===== src/rtl/serial_sub_pkg.sv =====
// Shared definitions for the bit-serial subtractor: FSM state encoding and default width.
package serial_sub_pkg;

   typedef enum logic {
      IDLE = 1'b0,
      RUN  = 1'b1
   } state_t;

   localparam int WIDTH_DEFAULT = 4;

endpackage


===== src/rtl/serial_subtractor_hs.sv =====
// Half-subtractor cell: difference and borrow of x - y for a single bit.
module half_subtractor (
   input  logic x,
   input  logic y,
   output logic d,
   output logic bo
);

   assign d  = x ^ y;
   assign bo = ~x & y;

endmodule


===== src/rtl/serial_subtractor.sv =====
// Bit-serial WIDTH-bit subtractor (diff = a - b, LSB first, one bit per clock).
// Optional signed-overflow output enabled by defining SERIAL_SUB_OVF_EN.
module serial_subtractor
   import serial_sub_pkg::*;
#(
   parameter int WIDTH = WIDTH_DEFAULT
) (
   input  logic             clk,
   input  logic             rst_n,
   input  logic             start,
   input  logic [WIDTH-1:0] a,
   input  logic [WIDTH-1:0] b,
   output logic             busy,
   output logic             done,
   output logic [WIDTH-1:0] diff,
   output logic             borrow_out
`ifdef SERIAL_SUB_OVF_EN
   ,
   output logic             ovf
`endif
);

   localparam int CNT_W = $clog2(WIDTH);
   localparam logic [CNT_W-1:0] CNT_LAST = CNT_W'(WIDTH - 1);

   state_t           state;
   logic [CNT_W-1:0] cnt;
   logic [WIDTH-1:0] a_sr;
   logic [WIDTH-1:0] b_sr;
   logic [WIDTH-1:0] res_sr;
   logic             borrow;

   logic             d1;
   logic             bo1;
   logic             d;
   logic             bo2;
   logic             borrow_next;
   logic [WIDTH-1:0] res_next;

   // Full-subtractor bit cell: two half-subtractors chained, borrows merged by OR.
   half_subtractor u_hs_ab (
      .x  (a_sr[0]),
      .y  (b_sr[0]),
      .d  (d1),
      .bo (bo1)
   );

   half_subtractor u_hs_borrow (
      .x  (d1),
      .y  (borrow),
      .d  (d),
      .bo (bo2)
   );

   assign borrow_next = bo1 | bo2;
   assign res_next    = {d, res_sr[WIDTH-1:1]};

   // diff/borrow_out are only written on completion, so they stay stable during a later run.
   always_ff @(posedge clk or negedge rst_n) begin
      if (!rst_n) begin
         state      <= IDLE;
         cnt        <= '0;
         a_sr       <= '0;
         b_sr       <= '0;
         res_sr     <= '0;
         borrow     <= 1'b0;
         busy       <= 1'b0;
         done       <= 1'b0;
         diff       <= '0;
         borrow_out <= 1'b0;
`ifdef SERIAL_SUB_OVF_EN
         ovf        <= 1'b0;
`endif
      end else begin
         case (state)
            IDLE: begin
               done <= 1'b0;
               if (start) begin
                  a_sr   <= a;
                  b_sr   <= b;
                  res_sr <= '0;
                  borrow <= 1'b0;
                  cnt    <= '0;
                  busy   <= 1'b1;
                  state  <= RUN;
               end
            end
            RUN: begin
               a_sr   <= a_sr >> 1;
               b_sr   <= b_sr >> 1;
               res_sr <= res_next;
               borrow <= borrow_next;
               cnt    <= cnt + 1'b1;
               if (cnt == CNT_LAST) begin
                  state      <= IDLE;
                  busy       <= 1'b0;
                  done       <= 1'b1;
                  diff       <= res_next;
                  borrow_out <= borrow_next;
`ifdef SERIAL_SUB_OVF_EN
                  ovf        <= (a_sr[0] != b_sr[0]) && (d != a_sr[0]);
`endif
               end
            end
            default: state <= IDLE;
         endcase
      end
   end

endmodule


===== config.mk =====
export PLATFORM = ihp-sg13g2
export DESIGN_NAME = serial_subtractor
export DESIGN_NICKNAME = d
export VERILOG_FILES = /design/src/rtl/serial_sub_pkg.sv /design/src/rtl/serial_subtractor_hs.sv /design/src/rtl/serial_subtractor.sv
export SDC_FILE = /design/constraint.sdc
export NUM_CORES = 1
export LEC_CHECK = 0
export ABC_AREA = 0
export BUFFER_PORTS_ARGS = -buffer_cell sg13g2_buf_4
export CAP_MARGIN = 20
export CORE_MARGIN = 30
export CORE_UTILIZATION = 30
export DETAILED_ROUTE_END_ITERATION = 16
export GPL_TIMING_DRIVEN = 0
export PLACE_DENSITY_LB_ADDON = 0.15
export SLEW_MARGIN = 20
export SYNTH_ARGS = -nofsm -noshare
export SYNTH_HDL_FRONTEND = slang
export SYNTH_HIERARCHICAL = 1
export SYNTH_SLANG_ARGS = --single-unit
export TNS_END_PERCENT = 5

===== constraint.sdc =====
create_clock -name clk -period 0.9 [get_ports clk]
set_input_delay 0 -clock clk [delete_from_list [all_inputs] [get_ports clk]]
set_output_delay 0 -clock clk [all_outputs]
set_load 0.05 [all_outputs]

===== ihp-sg13g2_excerpts/config.mk =====
# Some lines of ihp-sg13g2/config.mk
# The design's config.mk overrides what is set with ?=.
export DONT_USE_CELLS += \
sg13g2_lgcp_1 \
sg13g2_sighold \
sg13g2_slgcp_1 \
sg13g2_dfrbp_2
export IO_PLACER_V ?= Metal2
export IO_PLACER_H ?= Metal3
export CORE_MARGIN ?= 17.5
export PLACE_DENSITY ?= 0.65
export MIN_ROUTING_LAYER    ?= Metal2
export MAX_ROUTING_LAYER    ?= Metal5

===== ihp-sg13g2_excerpts/tech.lef =====
# Some lines of ihp-sg13g2/lef/sg13g2_tech.lef
LAYER Metal1
  TYPE ROUTING ;
  DIRECTION HORIZONTAL ;
  PITCH 0.42 ;
  WIDTH 0.16 ;
END Metal1
LAYER Metal2
  TYPE ROUTING ;
  DIRECTION VERTICAL ;
  PITCH 0.48 ;
  WIDTH 0.20 ;
END Metal2
LAYER Metal3
  TYPE ROUTING ;
  DIRECTION HORIZONTAL ;
  PITCH 0.42 ;
  WIDTH 0.20 ;
END Metal3
LAYER Metal4
  TYPE ROUTING ;
  DIRECTION VERTICAL ;
  PITCH 0.48 ;
  WIDTH 0.20 ;
END Metal4
LAYER Metal5
  TYPE ROUTING ;
  DIRECTION HORIZONTAL ;
  PITCH 0.42 ;
  WIDTH 0.20 ;
END Metal5
# Some lines of ihp-sg13g2/lef/sg13g2_stdcell.lef
SITE CoreSite
  CLASS CORE ;
  SIZE 0.48 BY 3.78 ;
END CoreSite

===== ihp-sg13g2_excerpts/setRC.tcl =====
# Some lines of ihp-sg13g2/setRC.tcl
# kohm/um and pF/um, for estimates until the routed wires are extracted.
set_layer_rc -layer Metal2 -resistance 2.53519E-03 -capacitance 1.69121E-04
set_layer_rc -layer Metal3 -resistance 1.54329E-03 -capacitance 1.82832E-04
set_layer_rc -layer Metal4 -resistance 6.31424E-04 -capacitance 1.66454E-04
set_layer_rc -layer Metal5 -resistance 6.84051E-04 -capacitance 8.57431E-05
set_wire_rc -signal -resistance 2.07259E-03 -capacitance 1.73072E-04
set_wire_rc -clock -resistance 2.48603E-03 -capacitance 1.44812E-04

===== ihp-sg13g2_excerpts/cells.lib =====
/* An excerpt, not the whole library; the values are those that the flow read. It holds, for a
   selection of cell families, the type with the most instances after synthesis of the first run. It
   also covers part of the worst setup path after synthesis of the first run. Some of that path's
   arcs have their delay table, with only the index points near the path's slews and loads. Of an
   arc's conditions, only those that set its delay on the path are kept. Further tables are
   examples, with their first few index points only. Other cells, attributes and tables are omitted.
   */
/* ihp-sg13g2/lib/sg13g2_stdcell_typ_1p20V_25C.lib */
library (sg13g2_stdcell_typ_1p20V_25C) {
  delay_model : table_lookup;
  capacitive_load_unit (1,pf);
  leakage_power_unit : "1pW";
  time_unit : "1ns";
  voltage_unit : "1V";
  input_threshold_pct_fall : 50;
  input_threshold_pct_rise : 50;
  nom_temperature : 25;
  nom_voltage : 1.2;
  output_threshold_pct_fall : 50;
  output_threshold_pct_rise : 50;
  slew_lower_threshold_pct_fall : 20;
  slew_lower_threshold_pct_rise : 20;
  slew_upper_threshold_pct_fall : 80;
  slew_upper_threshold_pct_rise : 80;
  operating_conditions (sg13g2_stdcell_typ_1p20V_25C) {
    process : 1;
    temperature : 25;
    voltage : 1.2;
  }
  power_lut_template (POWER_7x7ds1) {
    variable_1 : input_transition_time;
    variable_2 : total_output_net_capacitance;
  }
  lu_table_template (TIMING_DELAY_7x7ds1) {
    variable_1 : input_net_transition;
    variable_2 : total_output_net_capacitance;
  }
  power_lut_template (passive_POWER_7x1ds1) {
    variable_1 : input_transition_time;
  }
  cell (sg13g2_a21o_1) {
    area : 12.7008;
    pin (X) {
      direction : "output";
      function : "((A1*A2)+B1)";
      timing () {
        related_pin : "B1";
        timing_sense : positive_unate;
        timing_type : combinational;
        when : "(A1 * !A2)";
        cell_fall (TIMING_DELAY_7x7ds1) {
          index_1 ("0.0186, 0.0966");
          index_2 ("0.001, 0.0234");
          values ( \
            "0.0901402, 0.154753", \
            "0.12255, 0.187535" \
          );
        }
      }
    }
    pin (A1) {
      direction : "input";
      capacitance : 0.00271758;
    }
    pin (A2) {
      direction : "input";
      capacitance : 0.00280734;
    }
    pin (B1) {
      direction : "input";
      capacitance : 0.00263163;
    }
  }
  cell (sg13g2_a22oi_1) {
    area : 10.8486;
    pin (Y) {
      direction : "output";
      function : "!((A1*A2)+(B1*B2))";
      timing () {
        related_pin : "B1";
        timing_sense : negative_unate;
        timing_type : combinational;
        when : "(A1 * !A2)";
        cell_rise (TIMING_DELAY_7x7ds1) {
          index_1 ("0.0186, 0.0966");
          index_2 ("0.001, 0.0234, 0.039");
          values ( \
            "0.0570122, 0.189285, 0.279486", \
            "0.0875936, 0.225227, 0.315707" \
          );
        }
      }
    }
    pin (A1) {
      direction : "input";
      capacitance : 0.00310361;
    }
    pin (A2) {
      direction : "input";
      capacitance : 0.00309569;
    }
    pin (B1) {
      direction : "input";
      capacitance : 0.00303787;
    }
    pin (B2) {
      direction : "input";
      capacitance : 0.00301539;
    }
  }
  cell (sg13g2_dfrbpq_1) {
    area : 48.9888;
    cell_leakage_power : 510.516;
    pin (Q) {
      direction : "output";
      function : "IQ";
      timing () {
        related_pin : "CLK";
        timing_sense : non_unate;
        timing_type : rising_edge;
        cell_rise (TIMING_DELAY_7x7ds1) {
          index_1 ("0.0186, 0.0966");
          index_2 ("0.039, 0.0648, 0.108");
          values ( \
            "0.264872, 0.336742, 0.456284", \
            "0.303134, 0.374646, 0.494267" \
          );
        }
      }
    }
    pin (CLK) {
      direction : "input";
      capacitance : 0.00276968;
      internal_power () {
        rise_power (passive_POWER_7x1ds1) {
          index_1 ("0.0186, 0.0966, 0.174");
          values ( \
            "0.0110468, 0.0106605, 0.0106869" \
          );
        }
      }
    }
    pin (D) {
      direction : "input";
      capacitance : 0.00141962;
    }
    pin (RESET_B) {
      direction : "input";
      capacitance : 0.00508666;
    }
    ff (IQ,IQN) {
      clear : "RESET_B'";
      clocked_on : "CLK";
      next_state : "D";
    }
  }
  cell (sg13g2_inv_1) {
    area : 5.4432;
    pin (Y) {
      direction : "output";
      function : "!(A)";
      timing () {
        related_pin : "A";
        timing_sense : negative_unate;
        timing_type : combinational;
        cell_fall (TIMING_DELAY_7x7ds1) {
          index_1 ("0.0966, 0.174, 0.3294");
          index_2 ("0.001, 0.0234");
          values ( \
            "0.0396842, 0.11785", \
            "0.0504068, 0.151895", \
            "0.0639681, 0.20284" \
          );
        }
      }
    }
    pin (A) {
      direction : "input";
      capacitance : 0.00286745;
    }
  }
  cell (sg13g2_nand2_1) {
    area : 7.2576;
    cell_leakage_power : 81.2456;
    pin (Y) {
      direction : "output";
      function : "!(A*B)";
    }
    pin (A) {
      direction : "input";
      capacitance : 0.00288593;
    }
    pin (B) {
      direction : "input";
      capacitance : 0.00297812;
    }
  }
  cell (sg13g2_o21ai_1) {
    area : 9.072;
    cell_leakage_power : 126.64;
    pin (Y) {
      direction : "output";
      function : "!((A1+A2)*B1)";
      internal_power () {
        related_pin : "B1";
        rise_power (POWER_7x7ds1) {
          index_1 ("0.0186, 0.0966");
          index_2 ("0.001, 0.0234");
          values ( \
            "0.00172614, 0.00224959", \
            "0.00156982, 0.00200902" \
          );
        }
      }
    }
    pin (A1) {
      direction : "input";
      capacitance : 0.00337155;
    }
    pin (A2) {
      direction : "input";
      capacitance : 0.0033406;
    }
    pin (B1) {
      direction : "input";
      capacitance : 0.00320963;
    }
  }
}

### Cells and area after synthesis of the first run, for the excerpt's cell types

Cells by type
* dfrbpq_1: number 22, area of all instances 1077.8 um2
* nand2_1: number 14, area of all instances 101.6 um2
* o21ai_1: number 12, area of all instances 108.9 um2
* inv_1: number 6, area of all instances 32.7 um2
* a22oi_1: number 3, area of all instances 32.5 um2
* a21o_1: number 1, area of all instances 12.7 um2
* types not in the excerpt (9): number 35, area of all instances 391.9 um2
* all cells: number 93, area of all instances 1758.0 um2

### Worst setup path after synthesis of the first run, arc by arc

OpenSTA, ideal clock, no wires.

* kind: register -> register
* clock arrival at the launching flip-flop: 0.0000 ns

Arc by arc
* dfrbpq_1: timing arc CLK to Q, edge in and out rise to rise, input transition 0.0000 ns, load 0.0529 pF, cell delay 0.2946 ns
* inv_1: timing arc A to Y, edge in and out rise to fall, input transition 0.2214 ns, load 0.0056 pF, cell delay 0.0778 ns
* a21o_1: timing arc B1 to X, edge in and out fall to fall, input transition 0.0573 ns, load 0.0029 pF, cell delay 0.1117 ns
* a22oi_1: timing arc B1 to Y, edge in and out fall to rise, input transition 0.0278 ns, load 0.0014 pF, cell delay 0.0630 ns

* arrival: 0.5471 ns
* required time: 0.7733 ns
* path slack: 0.2262 ns

==> flow_summary.json, run 1 <==
{
  "drv_cap": 0,
  "synth_top_cell_area_share": 0.613,
  "grt_max_degree": 9,
  "finalCriticalPeriod_ns": 0.855,
  "max_freq_mhz": 1170,
  "pre_cts_ws_ns": -0.145,
  "die_x_um": 137,
  "tightest_slew_ns": 0.234,
  "critPathMostFrequentCell": "buf_4",
  "timing_worst_setup_path_type": "reg2reg",
  "peakVddDrop_uv": 9970,
  "start_kind": "flop",
  "antenna_cells": 0,
  "track_usage": 0.0246,
  "fin_ws_ns": 0.0452,
  "clock_sink_count": 22,
  "synth_area_per_cell_um2": 18.9,
  "first_global_vias": 736,
  "power.leakage_nw": 232,
  "slew_headroom": 0.907,
  "hp-class": "in2reg",
  "tap-cell-count": 0,
  "end_kind": "flop",
  "routed_via_density": 5.42,
  "p_total_mw": 3.47,
  "drv_fanout": 0,
  "whs_path_depth": 4,
  "dp_cells": 118,
  "via_count": 688,
  "insertion_delay_ns": 0.19,
  "hpwl_um": 2380,
  "core_um2": 5730,
  "rows": 20,
  "p_per_area_nw_per_um2": 1590,
  "synth-xor-area-share": 0.0248,
  "ys_seq_elements": 22,
  "drtPass1Iterations": 3,
  "cp_top_family": "buffers and inverters",
  "wl_per_cell_um": 23.7,
  "synth_area_leaders": "dfrbpq_1 (61%), o21ai_1 (6.2%), nand2_1 (5.8%)",
  "cp.depth": 6,
  "cts-htree-levels": 2,
  "slowest_delay_ns": 0.20,
  "route.detailed.drc": 0,
  "cp_cell_sequence": "buf_4 -> buf_2 -> buf_4 -> buf_4 -> nand2_1 -> o21ai_1",
  "grt.overflow.total": 0,
  "worstPathRequired_ns": 0.97,
  "antenna_found_initial": 0,
  "ant_nets": 0,
  "fin_tns_setup_ns": 0,
  "nFillCells": 367,
  "numCtsBuffers": 5,
  "yosys-mux-area-fraction": 0.0413,
  "synthesis.nets": 104,
  "grt_pass1_wl_um": 4790,
  "finalWirelength_um": 3020,
  "cts_buffer_depth": 2,
  "cpMaxStageDelayCell": "dfrbpq_2",
  "clock-root-buffer": "buf_4",
  "final-instance-count-excl-fill": 127,
  "maxSlewViolCount": 0,
  "clock-skew-final_ns": 0.00381,
  "synthesis.area_um2": 1760,
  "cts_tree": "built",
  "area_delta_synth_final_pct": 24.6,
  "io_pins": 18,
  "hold_violations": 0,
  "gp_congestion": 0.484,
  "start_util": 0.307,
  "path_clk_slew_ns": 0.05,
  "cts_setup_buffers": 0,
  "final_nets": 138,
  "drtIter0Drc": 16,
  "worstPathMaxFanout": 8,
  "layout_common_cells": "buf_4 (28), dfrbpq_1 (21), nand2_1 (14), o21ai_1 (12), a21oi_1 (9)",
  "rsz0062_at_grt": "false",
  "layout_commonest_cell": "buf_4",
  "die_h_um": 137,
  "ys_types": 15,
  "crit_buf_inv": 4,
  "synth_cells": 93,
  "dieArea_um2": 18600,
  "status": "complete, no violations",
  "crit_arrival_ns": 0.92,
  "post-route-period-util": 0.950,
  "synth_top_area_cell": "dfrbpq_1",
  "ys_warn_count": 5,
  "yosys.area_share.simple": 0.127,
  "r2r_cells": 6,
  "finalSetupViolCount": 0,
  "synth_comb_area_leader": "compound AO/OA/AOI/OAI gates",
  "drive_gt1_frac": 0.236,
  "ys_seq_area_frac": 0.613,
  "numPortBuffers": 17,
  "synth-compound-area-share": 0.134
}
## power breakdown
| part | switching (mW) | internal, mW | total (mW) |
|---|---|---|---|
| Sequential | 0.169 | 1.87 | 2.04 |
| Clock | 0.215 | 0.211 | 0.427 |
| Combinational | 0.535 | 0.475 | 1.01 |
| Total | 0.919 | 2.56 | 3.47 |
## synth_stat cells (all sizes together)
| library cell | instances |
|---|---|
| o21ai | 12 |
| mux2 | 4 |
| and2 | 6 |
| inv | 6 |
| nor2 | 3 |
| a22oi | 3 |
| xnor2 | 1 |
| nor2b | 2 |
| dfrbpq | 22 |
| buf | 5 |
| a21oi | 9 |
| xor2 | 2 |
| nand3 | 3 |
| a21o | 1 |
| nand2 | 14 |
## path summary, 6_finish.rpt
| check | start | end | slack, ns |
|---|---|---|---|
| max in group asynchronous | rst_n | done | 0.50 |
| min in group asynchronous | rst_n | b_sr[3] | 0.10 |
| max reg2reg | state | b_sr[0] | 0.05 |
| max | state | b_sr[0] | 0.05 |
| min reg2reg | done | done | 0.29 |
| min | b[0] | b_sr[0] | 0.05 |
## worst reg2reg max path, stage by stage (launching register included)
cell	delay [ns]
dfrbpq_2	0.20
buf_4	0.10
buf_2	0.12
buf_4	0.12
buf_4	0.11
nand2_1	0.05
o21ai_1	0.04
## what timing repair did
| item | CTS | global route |
|---|---|---|
| hold endpoints to repair | 2 | 0 |
| endpoints found under the setup margin | 7 | 2 |
| hold buffers | 2 | 0 |
| gates cloned | 0 | 0 |
| resized for setup | 3 | 1 |
## area by class of cell
| class | instances | area, um2 | area share |
|---|---|---|---|
| Inverter | 6 | 32.7 | 0.0149 |
| Timing Repair Buffer | 27 | 347 | 0.158 |
| Clock buffer | 5 | 72.6 | 0.0331 |
| Buffer | 5 | 72.6 | 0.0331 |
| Multi-Input combinational cell | 60 | 575 | 0.263 |
| Sequential cell | 22 | 1080 | 0.493 |
| Clock inverter | 2 | 10.9 | 0.00497 |
## stage by stage
step	hold slack, ns	utilization	instance area (um2)
global placement	0.175	0.350	2000
CTS	0.0443	0.382	2190
floorplan	0.0970	-	1760
detailed placement	0.184	0.360	2060
global route	0.0570	0.382	2190
finish	0.0545	0.382	2190
## registers in the layout, summed over array words and instances, names as in the netlist, 2 cells and up
register,count
b_sr,4
cnt,2
a_sr,4
diff,4
res_sr,3
## cell families after synthesis
logic type | Yosys count
simple gates | 28
compound gates | 25
flops | 22
xor+xnor | 3
mux | 4
buf+inv | 11
## layer usage
| metal | global-route usage | routed length [um] | part of all wire |
|---|---|---|---|
| Metal3 | 0.0459 | 1500 | 0.50 |
| Metal5 | 0 | 0 | 0 |
| Metal4 | 0 | 0 | 0 |
| Metal2 | 0.0532 | 1520 | 0.50 |
(Power assumes the default switching activity.)
==> inputs of run 2 (changes only) <==
--- a/config.mk
+++ b/config.mk
@@ -6,11 +6,11 @@
 export NUM_CORES = 1
 export LEC_CHECK = 0
 export ABC_AREA = 0
-export BUFFER_PORTS_ARGS = -buffer_cell sg13g2_buf_4
 export CAP_MARGIN = 20
 export CORE_MARGIN = 30
 export CORE_UTILIZATION = 30
 export DETAILED_ROUTE_END_ITERATION = 16
+export DONT_BUFFER_PORTS = 1
 export GPL_TIMING_DRIVEN = 0
 export PLACE_DENSITY_LB_ADDON = 0.15
 export SLEW_MARGIN = 20
==> run 2 against run 1 <==
Setup slack better by 0.021 ns; flip-flop and latch count is the same; combinational power is 35% lower; register-to-register slack improved by 0.02 ns; sequential power increased by 11%; via count shrank 1.9%; maximum frequency increased by 2.6%; die area unchanged; clock skew down 0.00060 ns; critical endpoint is now b_sr[2]; highest routed layer unchanged.
==> flow_summary.json, run 2 (synthesis results as in run 1) <==
{
  "worstPathMaxFanout": 8,
  "antenna_found_initial": 0,
  "final_nets": 128,
  "start_kind": "input pin",
  "switching_share": 0.270,
  "crit_arrival_ns": 0.89,
  "drive_gt1_frac": 0.120,
  "grt_max_degree": 23,
  "p_per_area_nw_per_um2": 1610,
  "placed_area_um2": 1790,
  "post-route-period-util": 0.926,
  "antenna_cells": 0,
  "nFillCells": 359,
  "grt_pass1_wl_um": 4720,
  "clock-root-buffer": "buf_4",
  "die_x_um": 137,
  "drtPass1Iterations": 4,
  "numCtsBuffers": 5,
  "worstPathRequired_ns": 0.96,
  "gp_congestion": 0.488,
  "numPortBuffers": 0,
  "cts_tree": "built",
  "cpMaxStageDelayCell": "dlygate4sd3_1",
  "p_total_mw": 3.34,
  "core_um2": 5730,
  "timing_worst_setup_path_type": "in2reg",
  "wl_per_cell_um": 25.5,
  "maxSlewViolCount": 0,
  "end_kind": "flop",
  "slowest_delay_ns": 0.38,
  "finalWirelength_um": 2990,
  "route.detailed.drc": 0,
  "layout_commonest_cell": "dfrbpq_1",
  "first_global_vias": 709,
  "grt.overflow.total": 0,
  "start_util": 0.307,
  "top_regs": "a_sr: 4 flops, b_sr: 4 flops, diff: 4 flops",
  "fin_util": 0.362,
  "cp_cell_sequence": "dlygate4sd3_1 -> buf_4 -> buf_1 -> and2_1 -> a21oi_1 -> o21ai_1",
  "track_usage": 0.0244,
  "drv_fanout": 0,
  "max_freq_mhz": 1200,
  "clock_sink_count": 22,
  "dieArea_um2": 18600,
  "power.leakage_nw": 242,
  "tap-cell-count": 0,
  "area_delta_synth_final_pct": 18.0,
  "cts-htree-levels": 2,
  "combPwrFrac": 0.197,
  "pwr-share-seq": 0.676,
  "whs_path_depth": 3,
  "via_count": 675,
  "cts_buffer_depth": 2,
  "cp_top_family": "buffers and inverters",
  "drtIter0Drc": 9,
  "die_h_um": 137,
  "power.internal_mw": 2.44,
  "slew_headroom": 0.904,
  "finalCriticalPeriod_ns": 0.833,
  "ant_nets": 0,
  "hold_violations": 0,
  "cp.depth": 6,
  "rsz0062_at_grt": "false",
  "r2r_cells": 6,
  "drv_cap": 0,
  "path_clk_slew_ns": 0.04,
  "status": "complete, no violations",
  "layout_common_cells": "dfrbpq_1 (21), nand2_1 (14), o21ai_1 (12), buf_4 (12), dlygate4sd3_1 (10)",
  "hp-class": "in2reg",
  "io_pins": 18,
  "hold_slack_ns": 0.290,
  "finish.instance_area_um2": 2070,
  "rows": 20,
  "clock-skew-final_ns": 0.00321,
  "routed_via_density": 5.77,
  "peakVddDrop_uv": 3160,
  "crit_buf_inv": 3,
  "pwr-share-clk": 0.127,
  "power.net_switching_uw": 905,
  "insertion_delay_ns": 0.19,
  "tightest_slew_ns": 0.241,
  "finalSetupViolCount": 0
}
run 2: metrics by stage:
stage,TNS [ns],std cells,worst slack (ns)
4_1_cts,0,114,0.000838
2_1_floorplan,0,93,0.226
6_report,0,117,0.0666
5_1_grt,0,117,0.00805
3_3_place_gp,0,93,0.164
3_5_place_dp,-0.812,97,-0.146
run 2: power groups by stage:
stage | clock network [mW] | logic, mW | registers [mW]
2_1_floorplan | 0 | 0.495 | 2.22
3_3_place_gp | 0 | 0.572 | 2.29
3_5_place_dp | 0 | 0.603 | 2.30
4_1_cts | 0.443 | 0.659 | 2.28
5_1_grt | 0.478 | 0.742 | 2.31
6_report | 0.425 | 0.658 | 2.26
run 2: tightest hold or removal path, cell delays in order:
cell and delay [ns]:
dlygate4sd3_1 0.36, nand2_1 0.04, a21oi_1 0.05
run 2: cell type report:
cell class              instances  area [um2]  share of cell area
repair buffers                 17         230               0.111
flip-flops and latches         22        1080               0.521
plain buffers                   5        72.6              0.0350
inverters                       6        32.7              0.0157
clock inverters                 2        10.9             0.00525
clock buffers                   5        72.6              0.0350
multi-input cells              60         575               0.277
run 2: per-layer routing:
layer	share of wire	vias up	wire length [um]	track usage
Metal2	0.52	297	1550	0.0580
Metal1	-	378	-	-
Metal4	0	0	0	0
Metal5	0	-	0	0
Metal3	0.48	0	1440	0.0414
run 2: worst paths after layout:
path,from,to,slack [ns]
max,start,b_sr[2],0.07
min in group asynchronous,rst_n,res_sr[2],0.51
max in group asynchronous,rst_n,diff[0],0.09
min reg2reg,a_sr[3],a_sr[2],0.29
max reg2reg,state,b_sr[0],0.07
min,b[3],b_sr[3],0.29
run 2: timing repair:
| action | in CTS | in global routing |
|---|---|---|
| endpoints found under the setup margin | 7 | 4 |
| endpoints found under the hold margin | 31 | 0 |
| resized for setup | 3 | 3 |
| hold buffers | 10 | 0 |
| setup buffers | 0 | 0 |
==> inputs of run 3 (changes only) <==
==> constraint.sdc (replaced) <==
create_clock -name clk -period 0.9 [get_ports clk]
set_input_delay 0.135 -clock clk [delete_from_list [all_inputs] [get_ports clk]]
set_output_delay 0.135 -clock clk [all_outputs]
set_load 0.05 [all_outputs]
==> run 3 against run 2 <==
Flip-flop and latch count is the same; clock skew barely moved; combinational power is 6.5% lower; clock power barely moved; maximum frequency is 0.55% higher; die area did not move; critical path depth stayed put; register-to-register slack hardly changed; hold slack worse by 0.25 ns; largest cell class unchanged.
==> flow_summary.json, run 3 (synthesis results as in run 1) <==
{
  "via_count": 650,
  "max_freq_mhz": 1210,
  "wl_per_cell_um": 28.2,
  "cts_resized": 3,
  "first_global_vias": 687,
  "start_util": 0.307,
  "layout_common_cells": "dfrbpq_1 (21), nand2_1 (14), o21ai_1 (12), buf_4 (12), a21oi_1 (9)",
  "drtIter0Drc": 9,
  "area_delta_synth_final_pct": 7.33,
  "p_per_area_nw_per_um2": 1750,
  "worstPathRequired_ns": 0.97,
  "drv_cap": 0,
  "worstPathMaxFanout": 8,
  "dieArea_um2": 18600,
  "cts_tree": "built",
  "timing_worst_setup_path_type": "reg2reg",
  "power.internal_mw": 2.42,
  "insertion_delay_ns": 0.19,
  "combPwrFrac": 0.186,
  "post-route-period-util": 0.921,
  "track_usage": 0.0238,
  "fin_ws_ns": 0.0711,
  "start_kind": "flop",
  "pwr-share-seq": 0.685,
  "hp-class": "in2async",
  "core_um2": 5730,
  "finalCriticalPeriod_ns": 0.829,
  "cts-htree-levels": 2,
  "routed_via_density": 6.25,
  "peakVddDrop_uv": 9780,
  "antenna_cells": 0,
  "route.detailed.drc": 0,
  "power.leakage_nw": 249,
  "crit_arrival_ns": 0.89,
  "switching_share": 0.269,
  "layout_commonest_cell": "dfrbpq_1",
  "grt_max_degree": 23,
  "ant_nets": 0,
  "tightest_slew_ns": 0.243,
  "grt.overflow.total": 0,
  "final_nets": 115,
  "clock-root-buffer": "buf_4",
  "fin_tns_setup_ns": 0,
  "status": "complete, no violations",
  "slew_headroom": 0.903,
  "rsz0062_at_grt": "false",
  "drive_gt1_frac": 0.125,
  "drtPass1Iterations": 2,
  "finalSetupViolCount": 0,
  "tap-cell-count": 0,
  "grt_pass1_wl_um": 4560,
  "hold_violations": 0,
  "dp_cells": 97,
  "numPortBuffers": 0,
  "gp_congestion": 0.488,
  "clock_sink_count": 22,
  "path_clk_slew_ns": 0.04,
  "pre_cts_ws_ns": -0.146,
  "die_x_um": 137,
  "cts_setup_buffers": 0,
  "drv_fanout": 0,
  "clock-skew-final_ns": 0.00322,
  "rows": 20,
  "antenna_found_initial": 0,
  "top_regs": "a_sr: 4 flops, b_sr: 4 flops, diff: 4 flops",
  "die_h_um": 137,
  "numCtsBuffers": 5,
  "power.net_switching_uw": 887,
  "p_total_mw": 3.30,
  "finalWirelength_um": 2930,
  "io_pins": 18,
  "final-instance-count-excl-fill": 104,
  "maxSlewViolCount": 0,
  "cts_buffer_depth": 2,
  "ctsHoldBuffers": 0,
  "end_kind": "flop",
  "pwr-share-clk": 0.129
}
run 3: changes by cell type in the layout (fill, tap and decap cells not counted):
cell,delta
dlygate4sd3_1,-10
buf_2,-1
buf_1,-2
run 3: cell type report:
class | instances | area, um2
sequential | 22 | 1080
multi-input combinational | 60 | 575
timing repair buffer | 4 | 43.5
clock buffer | 5 | 72.6
inverter | 6 | 32.7
fill | 375 | 3850
clock inverter | 2 | 10.9
buffer | 5 | 72.6
run 3: power by group through the flow:
stage	clock network [mW]	registers (mW)	logic (mW)
floorplan	0	2.22	0.495
global placement	0	2.29	0.572
detailed placement	0	2.30	0.603
CTS	0.443	2.28	0.620
global route	0.478	2.31	0.696
finish	0.425	2.26	0.615
run 3: critical path, stage by stage, from the launching register on:
cell      delay (ns)
dfrbpq_2        0.20
buf_4           0.10
buf_4           0.11
buf_4           0.10
buf_4           0.11
nand2_1         0.05
o21ai_1         0.03
run 3: through the flow:
stage / cell area (um2) / hold slack [ns] / util
5_1_grt: 1890 / 0.0342 / 0.329
6_report: 1890 / 0.0413 / 0.329
4_1_cts: 1880 / 0.0451 / 0.328
2_1_floorplan: 1760 / 0.232 / -
3_3_place_gp: 1760 / 0.247 / 0.307
3_5_place_dp: 1790 / 0.248 / 0.312
run 3: worst paths after layout:
path / from / endpoint / slack, ns / depth (start not counted)
max in group asynchronous: rst_n / borrow_out / 0.83 / 0
min reg2reg: a_sr[3] / a_sr[2] / 0.29 / 2
min: rst_n / b_sr[1] / 0.04 / 0
max: state / b_sr[0] / 0.07 / 6
max reg2reg: state / b_sr[0] / 0.07 / 6
min in group clk: a[3] / a_sr[3] / 0.05 / 2
run 3: routing by layer:
layer / GRT usage / share of wire / wire length, um / vias to the layer above
Metal5: 0 / 0 / 0 / -
Metal4: 0 / 0.0051 / 15 / 0
Metal3: 0.0410 / 0.49 / 1440 / 2
Metal2: 0.0560 / 0.50 / 1480 / 295
Metal1: - / - / - / 353
